<file path="src/rtl/fb_wr_coalescer.sv">
// Framebuffer write coalescer: round-robin arbitration over NUM_CH pixel
// sources, packing address-contiguous runs from the granted source into
// AXI INCR bursts (one header, then a data stream) of up to MAX_BURST beats.
module fb_wr_coalescer #(
    parameter int unsigned NUM_CH     = 2,
    parameter int unsigned ADDR_WIDTH = 32,
    parameter int unsigned DATA_WIDTH = 32,
    parameter int unsigned MAX_BURST  = 16,
    parameter int unsigned TIMEOUT    = 8
) (
    input  logic                         clk,
    input  logic                         rstn,
    input  logic [NUM_CH-1:0]            s_valid,
    output logic [NUM_CH-1:0]            s_ready,
    input  logic [NUM_CH*ADDR_WIDTH-1:0] s_addr,
    input  logic [NUM_CH*DATA_WIDTH-1:0] s_data,
    input  logic                         flush,
    output logic                         m_burst_valid,
    input  logic                         m_burst_ready,
    output logic [ADDR_WIDTH-1:0]        m_burst_addr,
    output logic [7:0]                   m_burst_len,
    output logic                         m_data_valid,
    input  logic                         m_data_ready,
    output logic [DATA_WIDTH-1:0]        m_data,
    output logic                         m_data_last,
    output logic                         idle
);

    localparam int unsigned BYTES = DATA_WIDTH / 8;
    localparam int unsigned CW    = $clog2(MAX_BURST + 1);
    localparam int unsigned IW    = (MAX_BURST > 1) ? $clog2(MAX_BURST) : 1;
    localparam int unsigned LW    = (NUM_CH > 1) ? $clog2(NUM_CH) : 1;
    localparam int unsigned TW    = (TIMEOUT > 0) ? $clog2(TIMEOUT + 1) : 1;

    typedef enum logic [1:0] {StIdle, StCollect, StIssue, StDrain} state_e;

    state_e                state_q, state_d;
    logic [ADDR_WIDTH-1:0] base_q;
    logic [CW-1:0]         count_q;
    logic [CW-1:0]         rd_q;
    logic [LW-1:0]         lock_q;
    logic [LW-1:0]         rr_ptr_q;
    logic [TW-1:0]         timer_q;
    logic                  burst_valid_q;
    logic [ADDR_WIDTH-1:0] burst_addr_q;
    logic [7:0]            burst_len_q;
    logic                  data_valid_q;
    logic [DATA_WIDTH-1:0] data_q;
    logic                  data_last_q;
    logic [DATA_WIDTH-1:0] buf_q [MAX_BURST];

    logic [LW-1:0]         grant;
    logic                  grant_vld;
    logic [LW-1:0]         cand;
    logic [LW-1:0]         sel;
    logic                  sel_valid;
    logic [ADDR_WIDTH-1:0] sel_addr;
    logic [DATA_WIDTH-1:0] sel_data;
    logic [ADDR_WIDTH-1:0] expect_addr;
    logic [LW-1:0]         rr_next;
    logic                  can_append;
    logic                  take;
    logic                  close;

    assign expect_addr = base_q + ADDR_WIDTH'(count_q) * ADDR_WIDTH'(BYTES);
    assign rr_next     = (lock_q == LW'(NUM_CH - 1)) ? '0 : lock_q + LW'(1);
    assign idle        = (state_q == StIdle) && (s_valid == '0);

    assign m_burst_valid = burst_valid_q;
    assign m_burst_addr  = burst_addr_q;
    assign m_burst_len   = burst_len_q;
    assign m_data_valid  = data_valid_q;
    assign m_data        = data_q;
    assign m_data_last   = data_last_q;

    // Round-robin grant: first valid source at or above rr_ptr, wrapping.
    always_comb begin
        grant     = '0;
        grant_vld = 1'b0;
        cand      = '0;
        for (int unsigned i = 0; i < NUM_CH; i++) begin
            cand = LW'((32'(rr_ptr_q) + i) % NUM_CH);
            if (!grant_vld && s_valid[cand]) begin
                grant_vld = 1'b1;
                grant     = cand;
            end
        end
    end

    // Source of interest: the grant while idle, the locked source otherwise.
    always_comb begin
        sel       = (state_q == StIdle) ? grant : lock_q;
        sel_valid = s_valid[sel];
        sel_addr  = ADDR_WIDTH'(s_addr >> (32'(sel) * ADDR_WIDTH));
        sel_data  = DATA_WIDTH'(s_data >> (32'(sel) * DATA_WIDTH));
    end

    // FSM next state, source accept and burst close decision.
    always_comb begin
        state_d    = state_q;
        s_ready    = '0;
        take       = 1'b0;
        close      = 1'b0;
        can_append = sel_valid && (sel_addr == expect_addr) &&
                     (count_q < CW'(MAX_BURST)) && !flush && (sel_addr[11:0] != 12'h000);
        case (state_q)
            StIdle: begin
                if (grant_vld) begin
                    s_ready = NUM_CH'(1) << grant;
                    take    = 1'b1;
                    state_d = StCollect;
                end
            end
            StCollect: begin
                if (can_append) begin
                    s_ready = NUM_CH'(1) << lock_q;
                    take    = 1'b1;
                end else if (sel_valid || flush || (count_q == CW'(MAX_BURST)) ||
                             (timer_q == TW'(TIMEOUT))) begin
                    // A valid-but-rejected word stays pending for a later grant.
                    close   = 1'b1;
                    state_d = StIssue;
                end
            end
            StIssue: begin
                if (m_burst_ready) state_d = StDrain;
            end
            StDrain: begin
                if (m_data_ready && data_last_q) state_d = StIdle;
            end
            default: state_d = StIdle;
        endcase
    end

    // FSM state register.
    always_ff @(posedge clk or negedge rstn) begin
        if (!rstn) state_q <= StIdle;
        else       state_q <= state_d;
    end

    // Burst bookkeeping and registered header/data outputs.
    always_ff @(posedge clk or negedge rstn) begin
        if (!rstn) begin
            base_q        <= '0;
            count_q       <= '0;
            rd_q          <= '0;
            lock_q        <= '0;
            rr_ptr_q      <= '0;
            timer_q       <= '0;
            burst_valid_q <= 1'b0;
            burst_addr_q  <= '0;
            burst_len_q   <= '0;
            data_valid_q  <= 1'b0;
            data_q        <= '0;
            data_last_q   <= 1'b0;
        end else begin
            case (state_q)
                StIdle: begin
                    if (take) begin
                        base_q  <= sel_addr;
                        count_q <= CW'(1);
                        lock_q  <= grant;
                        timer_q <= '0;
                    end
                end
                StCollect: begin
                    if (take) begin
                        count_q <= count_q + CW'(1);
                        timer_q <= '0;
                    end else if (close) begin
                        burst_valid_q <= 1'b1;
                        burst_addr_q  <= base_q;
                        burst_len_q   <= 8'(count_q - CW'(1));
                    end else if (!sel_valid && (timer_q != TW'(TIMEOUT))) begin
                        timer_q <= timer_q + TW'(1);
                    end
                end
                StIssue: begin
                    if (m_burst_ready) begin
                        burst_valid_q <= 1'b0;
                        data_valid_q  <= 1'b1;
                        data_q        <= buf_q[0];
                        data_last_q   <= (count_q == CW'(1));
                        rd_q          <= CW'(1);
                    end
                end
                StDrain: begin
                    if (m_data_ready) begin
                        if (data_last_q) begin
                            data_valid_q <= 1'b0;
                            data_last_q  <= 1'b0;
                            count_q      <= '0;
                            rr_ptr_q     <= rr_next;
                        end else begin
                            data_q      <= buf_q[IW'(rd_q)];
                            data_last_q <= (rd_q == count_q - CW'(1));
                            rd_q        <= rd_q + CW'(1);
                        end
                    end
                end
                default: ;
            endcase
        end
    end

    // Word buffer; count is zero in idle so the first word lands in slot 0.
    always_ff @(posedge clk) begin
        if (take) buf_q[IW'(count_q)] <= sel_data;
    end

endmodule

</file>
<file path="config.mk">
export PLATFORM = ihp-sg13g2
export DESIGN_NAME = fb_wr_coalescer
export DESIGN_NICKNAME = d
export VERILOG_FILES = /design/src/rtl/fb_wr_coalescer.sv
export SDC_FILE = /design/constraint.sdc
export NUM_CORES = 1
export LEC_CHECK = 0
export ABC_AREA = 1
export BUFFER_PORTS_ARGS = -buffer_cell sg13g2_buf_2
export CAP_MARGIN = 40
export CORE_MARGIN = 20
export CORE_UTILIZATION = 60
export CTS_BUF_LIST = sg13g2_buf_2
export DETAILED_ROUTE_END_ITERATION = 10
export PLACE_DENSITY = 0.87
export REMOVE_ABC_BUFFERS = 1
export SYNTH_ARGS = -nofsm -noshare
export SYNTH_HDL_FRONTEND = slang
export SYNTH_SLANG_ARGS = --single-unit
</file>
<file path="constraint.sdc">
create_clock -name clk -period 4.1 [get_ports clk]
set_clock_uncertainty 0.15 [all_clocks]
set_input_delay 0.41 -clock clk [delete_from_list [all_inputs] [get_ports clk]]
set_output_delay 0.41 -clock clk [all_outputs]
set_load 0.05 [all_outputs]
</file>
After elaboration in Yosys (flattened, before gate mapping)
Memory sizes are Yosys's and may differ from the RTL's. Cells that the tools add are included.

Memory bits (writable): 512. Word-level logic and storage cells: 144. Output and inout port bits: 78. Memories kept: 1. Register bits after elaboration: 125. Bits of input ports: 135.

Bitwise operators: 1. Reduce and logical (&&, ||, !) cells: 31. Eq/ne operators: 23. Magnitude comparators: 4. Multiplexer cells: 59. Add/subtract/negate cells: 8. Shift-type cells: 4.

Memory list: buf_q (depth 16, bits a word 32, read ports 2, clocked after Yosys merged registers in 0, wr ports 1, RTL line 50) `logic [DATA_WIDTH-1:0] buf_q [MAX_BURST];`.

Operators with widths (number): >> shifter 64 x 6 -> 32 bit (2); 2-to-1 mux 32 bit (3); one-hot mux 32 bit (2 select lines) (1); 2-to-1 mux 5 bit (7); adder 32 x 7 -> 32 bit (1); == test 32 bit (1); 2-to-1 mux 1 bit (28); inequality test 2 bit (second input constant) (12); 2-to-1 mux 4 bit (4); AND reduction 4 bit (4); one-hot mux 5 bit (3 select lines) (1); 2-to-1 mux 2 bit (7); nonzero test 12 bit (1); adder 5 x 1 -> 5 bit (second input constant) (2); one-hot mux 5 bit (2 select lines) (1); AND reduction 5 bit (2); AND reduction 3 bit (3); logical AND 1 bit (8); one-hot mux 1 bit (2 select lines) (4); one-hot mux 2 bit (4 select lines) (1); one-hot mux 4 bit (2 select lines) (1); < comparator 1 x 2 -> 1 bit (second input constant) (3); inequality test 3 bit (second input constant) (2); nonzero test 2 bit (3); other kinds (20) (28).

Longest topological paths before layout
Gate-level depths: netlist of the first run.

Word-level depth: 18. Depth in mapped cells: 31. Mapped depth without buffers: 25.

Worst setup path before layout of the first run
OpenSTA, ideal clock, no wires.

Path kind: input to output. Start: in s_valid[0]. End: out s_ready[0]. Data required time: 3.540 ns. Setup slack: 1.188 ns. Stages: 22. Arrival time: 2.352 ns. Buffers on the path: 3. Cell sequence: nand2_1 > nand3_1 > buf_4 > nand2_1 > buf_2 > buf_8 > nand2_1 > nand2_1 > nor2_1 > nand2b_1 > nand2_1 > nor3_1 > nand3_1 > nor2b_1 > nand3_1 > nor2b_1 > nand3_1 > nor2b_1 > nand3_1 > nor2_2 > nand3_1 > o21ai_1.

Longest elaborated chain between the ends: 15. Elaborated cells on any way between the ends: 24. Those cells by class: eq/ne: 1; shift: 2; mux: 14; reduce/logical: 7.

Ends and longest elaborated chain: start: declaration (RTL line 13) `input logic [NUM_CH-1:0] s_valid,`; 2-to-1 mux 1 bit (implied by the code) (2 in a row) (RTL line 83) `if (!grant_vld && s_valid[cand]) begin`; 2-to-1 mux 1 bit (RTL line 83); logical NOT 1 bit (RTL line 83); logical AND 1 bit (RTL line 83); 2-to-1 mux 1 bit (RTL line 83); 2-to-1 mux 1 bit (RTL line 92) `sel = (state_q == StIdle) ? grant : lock_q;`; >> shifter 64 x 6 -> 32 bit or 2-to-1 mux 1 bit (tied branches) (RTL line 94, 93); == test 32 bit or 2-to-1 mux 1 bit (tied branches) (RTL line 104, 93); logical AND 1 bit (2 in a row) (RTL line 104) `can_append = sel_valid && (sel_addr == expect_addr) &&`; logical AND 1 bit (2 in a row) (RTL line 105) `(count_q < CW'(MAX_BURST)) && !flush && (sel_addr[11:0] != 12'h000);`; 2-to-1 mux 2 bit (RTL line 115) `if (can_append) begin`; one-hot mux 2 bit (2 select lines) (*) (RTL line 106) `case (state_q)`; end: declaration (RTL line 14) `output logic [NUM_CH-1:0] s_ready,`.

Every way passes the cells marked *; elsewhere a longest branch is shown, timed or not. The select of a mux whose other input is x is not followed.

Worst setup path after layout of the first run
Start: reg count_q[0]. End: out s_ready[1].

Longest elaborated chain between the ends: 8. Elaborated cells on any way between the ends: 9. Those cells by class: add/sub: 1; order compare: 1; eq/ne: 1; mux: 2; reduce/logical: 4.

Ends and longest elaborated chain: start: declaration (RTL line 39) `logic [CW-1:0] count_q;`; start signal: assignment (RTL line 168) `count_q <= count_q + CW'(1);`; adder 32 x 7 -> 32 bit (RTL line 65) `assign expect_addr = base_q + ADDR_WIDTH'(count_q) * ADDR_WIDTH'(BYTES);`; == test 32 bit (RTL line 104); logical AND 1 bit (RTL line 104); logical AND 1 bit (*) (RTL line 104); logical AND 1 bit (*) (2 in a row) (RTL line 105); 2-to-1 mux 2 bit (*) (RTL line 115); one-hot mux 2 bit (2 select lines) (*) (RTL line 106).

Every way passes the cells marked *; elsewhere a longest branch is shown, timed or not.

==> impl_metrics.json, run 1 <==
{
  "cts_buffers": 197,
  "seqPwrFrac": 0.488,
  "wl_um": 153000,
  "status": "complete, but fails checks",
  "final_core_util": 0.707,
  "grt_overflow": 0,
  "die_h_um": 367,
  "hold_class": "in2reg",
  "pwr-share-clk": 0.115,
  "nWellTaps": 0,
  "placed_cell_area_um2": 68900,
  "wl_metal4_um": 12600,
  "path_cells": "nand2_2 > o21ai_1 > nand2_2 > nand2_2 > nand2_2 > nand2_2 > nand4_1 > buf_2 > nor2_2 > nand3_1 > buf_1 > nor2b_1 > nand3_1 > nor2b_1 > nor3_1 > nor2_1 > nand3_1 > nor2_2 > nand3_1 > buf_2 > o21ai_1 > buf_4",
  "drc_errors": 0,
  "relSlewSlack": 0.739,
  "power.density_nw_per_um2": 321,
  "pre_cts_slack_ns": 0.243,
  "peakVddDrop_uv": 7820,
  "start_kind": "flop",
  "rows": 85,
  "start_util": 0.612,
  "firstDrtPassIters": 5,
  "ant_nets": 0,
  "layout_setup_ws_ns": 0.0758,
  "grt-busiest-layer": "Metal2",
  "grt.total_usage": 0.142,
  "fmax_mhz": 248,
  "leakage_uw": 2.35,
  "ys_seq_elements": 635,
  "swShare": 0.365,
  "worst_slew_pin_slew_ns": 0.654,
  "critical-path-top-delay-family": "simple AND/OR/NAND/NOR gates",
  "power_frac_comb": 0.397,
  "grtUsagemetal4": 0.00772,
  "synthTopCellsByCount": "nand2_1, dfrbpq_1, nand2_2, nand4_1, o21ai_1",
  "antenna_found_initial": 0,
  "port_buffers": 212,
  "syn_area_per_cell_um2": 15.5,
  "synth_top_cell_by_area": "dfrbpq_1",
  "criticalPathCategory": "reg2out",
  "violations": "fanout limit",
  "clock-sinks": 635,
  "wl_per_cell_um": 27.8,
  "finalPower_uw": 23800,
  "instances_no_fill": 5497,
  "insertion_delay_ns": 0.73,
  "dp_cells": 5013,
  "vias": 34000,
  "synth_most_common_cell": "nand2_1",
  "area_growth_syn_to_layout_pct": 15.4,
  "cts-root-buf": "buf_2",
  "synth_top_flop_cell": "dfrbpq_1",
  "place.gp.congestion": 0.517,
  "viasPerCell": 6.18,
  "syn_inst": 4160,
  "worstSetupEndpointType": "output pin",
  "design_area_um2": 74200,
  "drv_fanout": 1,
  "clk_pin_slew_ns": 0.07,
  "use_metal2": 0.360,
  "final-max-slew-violation-count": 0,
  "dp_hpwl_um": 111000,
  "crit_path_frequent_cell": "nand2_2",
  "required_ns": 3.54,
  "seq_area_frac_synth": 0.484,
  "cts_tree": "done",
  "p_int_uw": 15100,
  "clockBufferDepth": 4,
  "antenna_cells": 0,
  "drtIter0Drc": 2786,
  "switching_power_uw": 8690,
  "final_hold_viol_count": 0,
  "use_metal3": 0.215,
  "min_period_ns": 4.02,
  "critPathBufInv": 4,
  "synth_top_cell_area_share": 0.484,
  "worstPathArrival_ns": 3.46,
  "rsz0062_at_grt": "yes",
  "wl_metal3_um": 63800,
  "die_area_um2": 135000,
  "synth.area.top_cells": "dfrbpq_1, nand2_1, nand2_2",
  "dieWidth_um": 367,
  "ys_types": 32,
  "critPathMaxFanout": 5,
  "coreArea_um2": 105000,
  "drive_above_1_share": 0.165,
  "htreeDepth": 5,
  "cap_violations": 0,
  "slowest_delay_ns": 0.25,
  "nNetsFinal": 5542,
  "cp_slowest_cell": "nand3_1",
  "grt_max_degree": 17,
  "syn_area_um2": 64300,
  "grt_pass1_wl_um": 232000,
  "yosys_warnings": 1,
  "drt-metal2-wl_um": 76000,
  "setup_viol": 0,
  "grt_pass1_vias": 32800,
  "io-pin-count": 213,
  "fin_crit_sh": 0.982
}
## routing by layer
| metal | vias to the layer above | part of all wire |
|---|---|---|
| Metal5 | - | 0.0040 |
| Metal4 | 30 | 0.083 |
| Metal3 | 1831 | 0.42 |
| Metal2 | 15600 | 0.50 |
| Metal1 | 16500 | - |
## through the flow
step                hold WS (ns)  TNS [ns]
floorplan                  0.114  -2147.56
global placement           0.123         0
detailed placement         0.126         0
CTS                       0.0243         0
global route              0.0127    -0.431
finish                     0.118         0
## path summary, 6_finish.rpt
| path | end | start | slack (ns) | depth (start not counted) |
|---|---|---|---|---|
| worst min register to register | buf_q[4][7]$_DFFE_PP_ | buf_q[4][7]$_DFFE_PP_ | 0.14 | 2 |
| worst max register to register | buf_q[2][2]$_DFFE_PP_ | count_q[0]$_DFFE_PN0P_ | 0.36 | 26 |
| worst max-delay path | s_ready[1] | count_q[0]$_DFFE_PN0P_ | 0.08 | 22 |
| worst min-delay path | buf_q[0][28]$_DFFE_PP_ | s_data[28] | 0.12 | 3 |
| min in group asynchronous | base_q[5]$_DFFE_PN0P_ | rstn | 0.32 | 3 |
| max in group asynchronous | m_data[27]$_DFFE_PN0P_ | rstn | 2.71 | 5 |
## layout by cell type, fill, tap and decap left out, types with 34 or more instances in the layout
master	n
nand2_1	742
dfrbpq_1	626
buf_1	528
tiehi	512
buf_2	469
nand2_2	391
nand4_1	358
o21ai_1	332
nand3_1	313
nand2b_1	277
inv_1	233
a21oi_1	214
dlygate4sd3_1	165
nor2_1	94
a22oi_1	69
xnor2_1	34
## power groups by stage
| stage | logic [µW] | clock network (µW) | registers [µW] |
|---|---|---|---|
| 2_1_floorplan | 5100 | 0 | 12100 |
| 4_1_cts | 9030 | 2670 | 11600 |
| 3_3_place_gp | 8240 | 0 | 11700 |
| 5_1_grt | 10300 | 2960 | 11700 |
| 6_report | 9450 | 2740 | 11600 |
| 3_5_place_dp | 8490 | 0 | 11700 |
## final cells by class
| type | instances | area [µm²] |
|---|---|---|
| clock buffers | 209 | 1900 |
| clock inverters | 80 | 450 |
| fillers | 4835 | 30800 |
| inverters | 160 | 876 |
| multi-input cells | 2926 | 26900 |
| flip-flops and latches | 635 | 31100 |
| tie cells | 512 | 3720 |
| repair buffers | 975 | 9230 |
## worst min-delay path, delay by kind of cell
family	cells	cell delay, ns
AOI/OAI and AO/OA	2	0.48
buffers and inverters	1	0.05
## cell families (layout without fill, tap and decap cells)
family          count (synthesis)  in the layout  synth area share
flops                         635            635             0.484
xor+xnor                       36             36           0.00812
compound gates                631            631            0.0921
other cells                     1            512          0.000113
mux                             8              8           0.00226
simple gates                 2251           2251             0.316
buf+inv                       598           1424            0.0979
## registers in the layout, indices dropped and copies added (netlist names)
signal and flops:
rd_q 5, state_q 2, timer_q 4, lock_q 1, m_burst_addr 32, count_q 5
buf_q 512, rr_ptr_q 1, m_data 32, m_burst_len 6, base_q 32, m_data_last 1
m_burst_valid 1, m_data_valid 1
## repair_timing
item | in CTS | in global routing
hold buffers | 164 | 1
endpoints found under the setup margin | 2 | 215
hold endpoints to repair | 219 | 6
pin swaps | 4 | 14
resized for setup | 1 | 35
setup buffers | 8 | 22
Power figures use the tool's default switching activity.
==> inputs of run 2 (changes only) <==
--- a/config.mk
+++ b/config.mk
@@ -9,10 +9,11 @@
 export BUFFER_PORTS_ARGS = -buffer_cell sg13g2_buf_2
 export CAP_MARGIN = 40
 export CORE_MARGIN = 20
-export CORE_UTILIZATION = 60
+export CORE_UTILIZATION = 56
 export CTS_BUF_LIST = sg13g2_buf_2
+export CTS_CLUSTER_DIAMETER = 30
 export DETAILED_ROUTE_END_ITERATION = 10
-export PLACE_DENSITY = 0.87
+export PLACE_DENSITY = 0.86
 export REMOVE_ABC_BUFFERS = 1
 export SYNTH_ARGS = -nofsm -noshare
 export SYNTH_HDL_FRONTEND = slang
==> constraint.sdc (replaced) <==
create_clock -name clk -period 3.7 [get_ports clk]
set_clock_uncertainty 0.15 [all_clocks]
set_input_delay 0.37 -clock clk [delete_from_list [all_inputs] [get_ports clk]]
set_output_delay 0.37 -clock clk [all_outputs]
set_load 0.05 [all_outputs]
==> impl_metrics.json, run 2 (same netlist as run 1, synthesis figures left out) <==
{
  "layout_setup_ws_ns": -0.481,
  "start_util": 0.571,
  "design_area_um2": 76000,
  "grt-busiest-layer": "Metal2",
  "wl_per_cell_um": 28.5,
  "clockBufferDepth": 4,
  "grt_pass1_wl_um": 237000,
  "layout_common_cells": "nand2_1, dfrbpq_1, buf_1",
  "firstDrtPassIters": 6,
  "fmax_mhz": 239,
  "drt-metal2-wl_um": 77900,
  "worst_slew_pin_slew_ns": 0.745,
  "peakVddDrop_uv": 9590,
  "clock-sinks": 635,
  "hold_class": "in2async",
  "worstPathArrival_ns": 3.66,
  "power.density_nw_per_um2": 361,
  "cap_violations": 0,
  "dp_hpwl_um": 112000,
  "grt_pass1_vias": 33200,
  "drv_fanout": 1,
  "io-pin-count": 213,
  "rsz0062_at_grt": "yes",
  "final_hold_viol_count": 0,
  "cts_buffers": 221,
  "place.gp.congestion": 0.495,
  "die_area_um2": 144000,
  "fillers": 5365,
  "start_kind": "flop",
  "grt_overflow": 0,
  "power_frac_comb": 0.403,
  "insertion_delay_ns": 0.76,
  "wl_um": 161000,
  "min_period_ns": 4.18,
  "drive_above_1_share": 0.191,
  "antenna_found_initial": 0,
  "wl_metal4_um": 15900,
  "whs_ns": 0.141,
  "clk_pin_slew_ns": 0.06,
  "port_buffers": 212,
  "swShare": 0.371,
  "drtIter0Drc": 2631,
  "setup_viol": 107,
  "pwr-share-clk": 0.128,
  "area_growth_syn_to_layout_pct": 18.2,
  "ant_nets": 0,
  "dp_cells": 5031,
  "htreeDepth": 5,
  "relSlewSlack": 0.703,
  "violations": "fanout limit, setup timing",
  "final-max-slew-violation-count": 0,
  "worstSetupEndpointType": "output pin",
  "critPathMaxFanout": 5,
  "die_h_um": 379,
  "instances_no_fill": 5646,
  "seqPwrFrac": 0.469,
  "vias": 34900,
  "top_register": "buf_q",
  "use_metal2": 0.345,
  "fin_crit_sh": 1.13,
  "largest_register_ffs": 512,
  "use_metal3": 0.208,
  "final_core_util": 0.675,
  "required_ns": 3.18,
  "rows": 88,
  "drc_errors": 0,
  "nNetsFinal": 5653,
  "cts-root-buf": "buf_2",
  "grt_max_degree": 17,
  "viasPerCell": 6.19,
  "criticalPathCategory": "reg2out",
  "p_int_uw": 17300,
  "placed_cell_area_um2": 69100,
  "dieWidth_um": 379,
  "leakage_uw": 2.73,
  "wl_metal3_um": 65800,
  "grt.total_usage": 0.138,
  "switching_power_uw": 10200,
  "final_common_cell": "nand2_1",
  "nWellTaps": 0,
  "grtUsagemetal4": 0.0132,
  "coreArea_um2": 113000,
  "cts_tree": "done",
  "status": "complete, but fails checks"
}
## run 2: cell count changes in the layout (fill, tap and decap cells not counted), sizes merged
cell / delta
antennanp: +1
buf: +109
dlygate4sd3: +2
inv: +37
## run 2: final cells by class
class | count | area, µm² | share of cell area
tie cells | 512 | 3720 | 0.0489
clock inverters | 117 | 893 | 0.0117
flip-flops and latches | 635 | 31100 | 0.409
diodes | 1 | 5.44 | 0.0000716
multi-input cells | 2926 | 27000 | 0.356
inverters | 160 | 873 | 0.0115
clock buffers | 233 | 2110 | 0.0278
repair buffers | 1062 | 10300 | 0.135
## run 2: timing repair
action | 4_1_cts | 5_1_grt
setup buffers | 56 | 47
endpoints found under the setup margin | 4 | 473
resized for setup | 36 | 84
pin swaps | 20 | 25
hold endpoints to repair | 271 | 3
hold buffers | 166 | 1
## run 2: power by group through the flow
stage | sequential (µW) | combinational [µW] | clock, µW
6_report | 12900 | 11100 | 3510
5_1_grt | 13000 | 12000 | 3760
4_1_cts | 12800 | 10300 | 3390
3_5_place_dp | 13000 | 9540 | 0
3_3_place_gp | 12900 | 9260 | 0
2_1_floorplan | 13400 | 5650 | 0
## run 2: path summary, 6_finish.rpt
| check | start | endpoint | slack, ns | depth (start not counted) |
|---|---|---|---|---|
| max | state_q[1]$_DFFE_PN0P_ | s_ready[1] | -0.48 | 22 |
| min | rstn | base_q[12]$_DFFE_PN0P_ | 0.14 | 2 |
| max reg2reg | rr_ptr_q$_DFFE_PN0P_ | state_q[0]$_DFFE_PN0P_ | -0.31 | 46 |
| min reg2reg | buf_q[13][6]$_DFFE_PP_ | buf_q[13][6]$_DFFE_PP_ | 0.14 | 2 |
| max in group asynchronous | rstn | m_data[23]$_DFFE_PN0P_ | 2.42 | 5 |
| min in group clk | buf_q[13][6]$_DFFE_PP_ | buf_q[13][6]$_DFFE_PP_ | 0.14 | 2 |
## run 2: per-stage QoR
step	power (µW)	worst slack [ns]	setup TNS [ns]
floorplan	19100	-4.59	-2386.21
global placement	22200	0.197	0
detailed placement	22500	-0.0000615	-0.0000615
CTS	26600	-0.101	-0.187
global route	28700	-0.706	-54.41
finish	27500	-0.481	-3.06
## run 2: layer usage
layer | part of all wire | up-vias
Metal5 | 0.0068 | -
Metal4 | 0.099 | 75
Metal3 | 0.41 | 2252
Metal2 | 0.48 | 15900
Metal1 | - | 16800
## run 2: critical path: stages (launching register included)
cell and delay [ns]:
dfrbpq_2 0.21, o21ai_1 0.19, buf_1 0.14, nand2_2 0.12, buf_8 0.12, nand2_1 0.09
nand2_2 0.14, nor2_1 0.15, nand2b_1 0.13, nand2_2 0.07, nor3_2 0.11, nand3_1 0.15
nor2b_2 0.09, nand3_1 0.14, nor2b_2 0.10, nand3_1 0.10, nor2b_1 0.08, nand3_1 0.13
nor2_2 0.08, nand3_1 0.11, buf_2 0.13, o21ai_1 0.17, buf_4 0.19
==> inputs of run 3 (changes only) <==
--- a/config.mk
+++ b/config.mk
@@ -5,7 +5,6 @@
 export SDC_FILE = /design/constraint.sdc
 export NUM_CORES = 1
 export LEC_CHECK = 0
-export ABC_AREA = 1
 export BUFFER_PORTS_ARGS = -buffer_cell sg13g2_buf_2
 export CAP_MARGIN = 40
 export CORE_MARGIN = 20
==> impl_metrics.json, run 3 <==
{
  "seqPwrFrac": 0.550,
  "yosys_warnings": 1,
  "violations": "fanout limit, setup timing",
  "top_register": "buf_q",
  "min_period_ns": 3.76,
  "final-max-slew-violation-count": 0,
  "vias": 23900,
  "grt_pass1_vias": 24300,
  "relSlewSlack": 0.759,
  "r2r-start": "state_q[0]$_DFFE_PN0P_",
  "grt_overflow": 0,
  "synth_top_cell_by_area": "dfrbpq_1",
  "cts-root-buf": "buf_2",
  "r2r_slack_ns": 0,
  "synthSimpleGateAreaFrac": 0.0827,
  "status": "complete, but fails checks",
  "pwr-share-clk": 0.162,
  "ant_nets": 0,
  "io-pin-count": 213,
  "viasPerCell": 6.18,
  "wl_per_cell_um": 32.6,
  "cts_buffers": 204,
  "dp_cells": 3289,
  "final.setup.tns_ns": -0.0573,
  "ys_types": 42,
  "whs_ns": 0.137,
  "hold_class": "reg2reg",
  "leakage_uw": 2.89,
  "dieWidth_um": 373,
  "clock-sinks": 635,
  "p_int_uw": 14800,
  "worstSetupEndpointType": "output pin",
  "design_area_um2": 71100,
  "synth_xor_area_frac": 0.00726,
  "required_ns": 3.18,
  "clk_pin_slew_ns": 0.06,
  "fin_crit_sh": 1.02,
  "rr_endpoint": "buf_q[0][18]$_DFFE_PP_",
  "startpoint": "state_q[0]$_DFFE_PN0P_",
  "synth_compound_area_frac": 0.0369,
  "reg2reg_depth": 31,
  "drv_fanout": 1,
  "antenna_cells": 0,
  "cap_violations": 0,
  "grt_pass1_wl_um": 185000,
  "firstDrtPassIters": 5,
  "final_common_cell": "dfrbpq_1",
  "die_h_um": 373,
  "cp-endpoint": "s_ready[1]",
  "swShare": 0.256,
  "clockBufferDepth": 4,
  "syn_inst": 2570,
  "wl_um": 126000,
  "syn_area_um2": 62000,
  "grt_max_degree": 17,
  "synth_most_common_cell": "dfrbpq_1",
  "seq_area_frac_synth": 0.502,
  "nWellTaps": 0,
  "worst_slew_pin_slew_ns": 0.604,
  "synth.area.top_cells": "dfrbpq_1, mux2_1, mux4_1",
  "critical-path-top-delay-family": "simple AND/OR/NAND/NOR gates",
  "power.density_nw_per_um2": 279,
  "switching_power_uw": 5080,
  "port_buffers": 212,
  "ys_seq_elements": 635,
  "layout_common_cells": "dfrbpq_1, mux2_1, tiehi",
  "final-seq-area_um2": 31100,
  "drtIter0Drc": 1637,
  "slowest_delay_ns": 0.23,
  "area_growth_syn_to_layout_pct": 14.7,
  "power_frac_comb": 0.288,
  "cp_slowest_cell": "nand4_1",
  "criticalPathCategory": "reg2out",
  "pre_cts_slack_ns": -0.0225,
  "grt.total_usage": 0.114,
  "critPathBufInv": 4,
  "path_depth": 15,
  "final_hold_viol_count": 0,
  "placed_cell_area_um2": 64600,
  "synthTopCellsByCount": "dfrbpq_1, mux2_1, mux4_1, buf_1, o21ai_1",
  "nNetsFinal": 3899,
  "insertion_delay_ns": 0.73,
  "crit_path_frequent_cell": "nand4_1",
  "synth_comb_area_leader": "multiplexers",
  "synth_top_flop_cell": "dfrbpq_1",
  "layout_setup_ws_ns": -0.0564,
  "place.gp.congestion": 0.528,
  "drc_errors": 0,
  "drive_above_1_share": 0.166,
  "rsz0062_at_grt": "yes",
  "peakVddDrop_uv": 3990,
  "setup_viol": 3,
  "instances_no_fill": 3866,
  "cts_tree": "done",
  "start_kind": "flop",
  "rows": 87,
  "start_util": 0.568,
  "syn_area_per_cell_um2": 24.1,
  "largest_register_ffs": 512,
  "fmax_mhz": 266,
  "synth_top_cell_area_share": 0.502,
  "critPathMaxFanout": 6,
  "synth_mux_area_frac": 0.276,
  "multiInputGateArea_um2": 25100,
  "fillers": 4728,
  "dp_hpwl_um": 89700,
  "die_area_um2": 139000,
  "htreeDepth": 5,
  "coreArea_um2": 109000,
  "path_cells": "or2_2 > buf_1 > buf_2 > nand4_1 > nand4_1 > nor4_2 > a22oi_1 > or3_1 > nor4_2 > nand4_1 > buf_4 > nor2_2 > nand3_1 > a21oi_2 > buf_8",
  "worstPathArrival_ns": 3.24,
  "antenna_found_initial": 1
}
run 3: changes by cell type after synthesis, sizes merged, moves of 97 or more:
cell / delta
nand2: -1044
mux2: +598
nand4: -301
nand3: -248
nand2b: -247
o21ai: -239
mux4: +160
a21oi: -137
inv: -119
buf: -97
run 3: worst min-delay path by stage:
| stage | from | end | slack (ns) | cells past startpoint |
|---|---|---|---|---|
| 2_1_floorplan | rr_ptr_q$_DFFE_PN0P_ | rr_ptr_q$_DFFE_PN0P_ | 0.11 | 2 |
| 3_3_place_gp | m_data[28]$_DFFE_PN0P_ | m_data[28]$_DFFE_PN0P_ | 0.12 | 2 |
| 3_5_place_dp | m_data[3]$_DFFE_PN0P_ | m_data[3]$_DFFE_PN0P_ | 0.13 | 2 |
| 4_1_cts | s_data[41] | buf_q[11][9]$_DFFE_PP_ | 0.001 | 4 |
| 5_1_grt | s_data[13] | buf_q[4][13]$_DFFE_PP_ | 0.05 | 4 |
| 6_report | m_data[28]$_DFFE_PN0P_ | m_data[28]$_DFFE_PN0P_ | 0.14 | 2 |
run 3: layout make-up:
class | count | share of cell area
tie cells | 512 | 0.0523
flip-flops and latches | 635 | 0.438
repair buffers | 818 | 0.116
multi-input cells | 1552 | 0.353
clock inverters | 99 | 0.0109
clock buffers | 209 | 0.0267
inverters | 41 | 0.00319
run 3: worst register-to-register path, delay by kind of cell (launching register included):
kind | cells | stage delay (ns)
buffers and inverters | 20 | 1.76
and+or+nand+nor | 8 | 0.88
AOI/OAI and AO/OA | 2 | 0.44
DFF | 1 | 0.21
muxes | 1 | 0.16
run 3: per-stage QoR:
stage | total power [µW] | utilization
final | 19900 | 0.651
after global routing | 20500 | 0.651
after CTS | 19600 | 0.643
after detailed placement | 16300 | 0.591
after global placement | 16200 | 0.591
after floorplan | 16300 | -
run 3: repair_timing:
item                                    CTS  global route
endpoints found under the setup margin    2            63
hold endpoints to repair                243            57
gates resized for setup                  40            56
pin swaps                                22            40
setup buffers                            54            61
hold buffers                            148             7
run 3: metal layers:
metal   vias up  GRT usage  routed length (µm)
Metal1    11900          -                   -
Metal3      900      0.180               54700
Metal2    11100      0.280               65300
Metal5        -          0                 214
Metal4       32    0.00523                5800
run 3: power groups by stage:
stage                     combinational [µW]  clock (µW)  sequential, µW
after detailed placement                5220           0           11100
after global routing                    6020        3500           11000
final                                   5730        3220           10900
after global placement                  5150           0           11000
after floorplan                         4490           0           11800
after CTS                               5510        3160           10900
run 3: logic make-up after synthesis:
kind of cell,count (synthesis)
AND/OR/NAND/NOR,531
buffers and inverters,382
multiplexers,766
AO/OA/AOI/OAI,224
flip-flops,635
XOR/XNOR,31
other,1
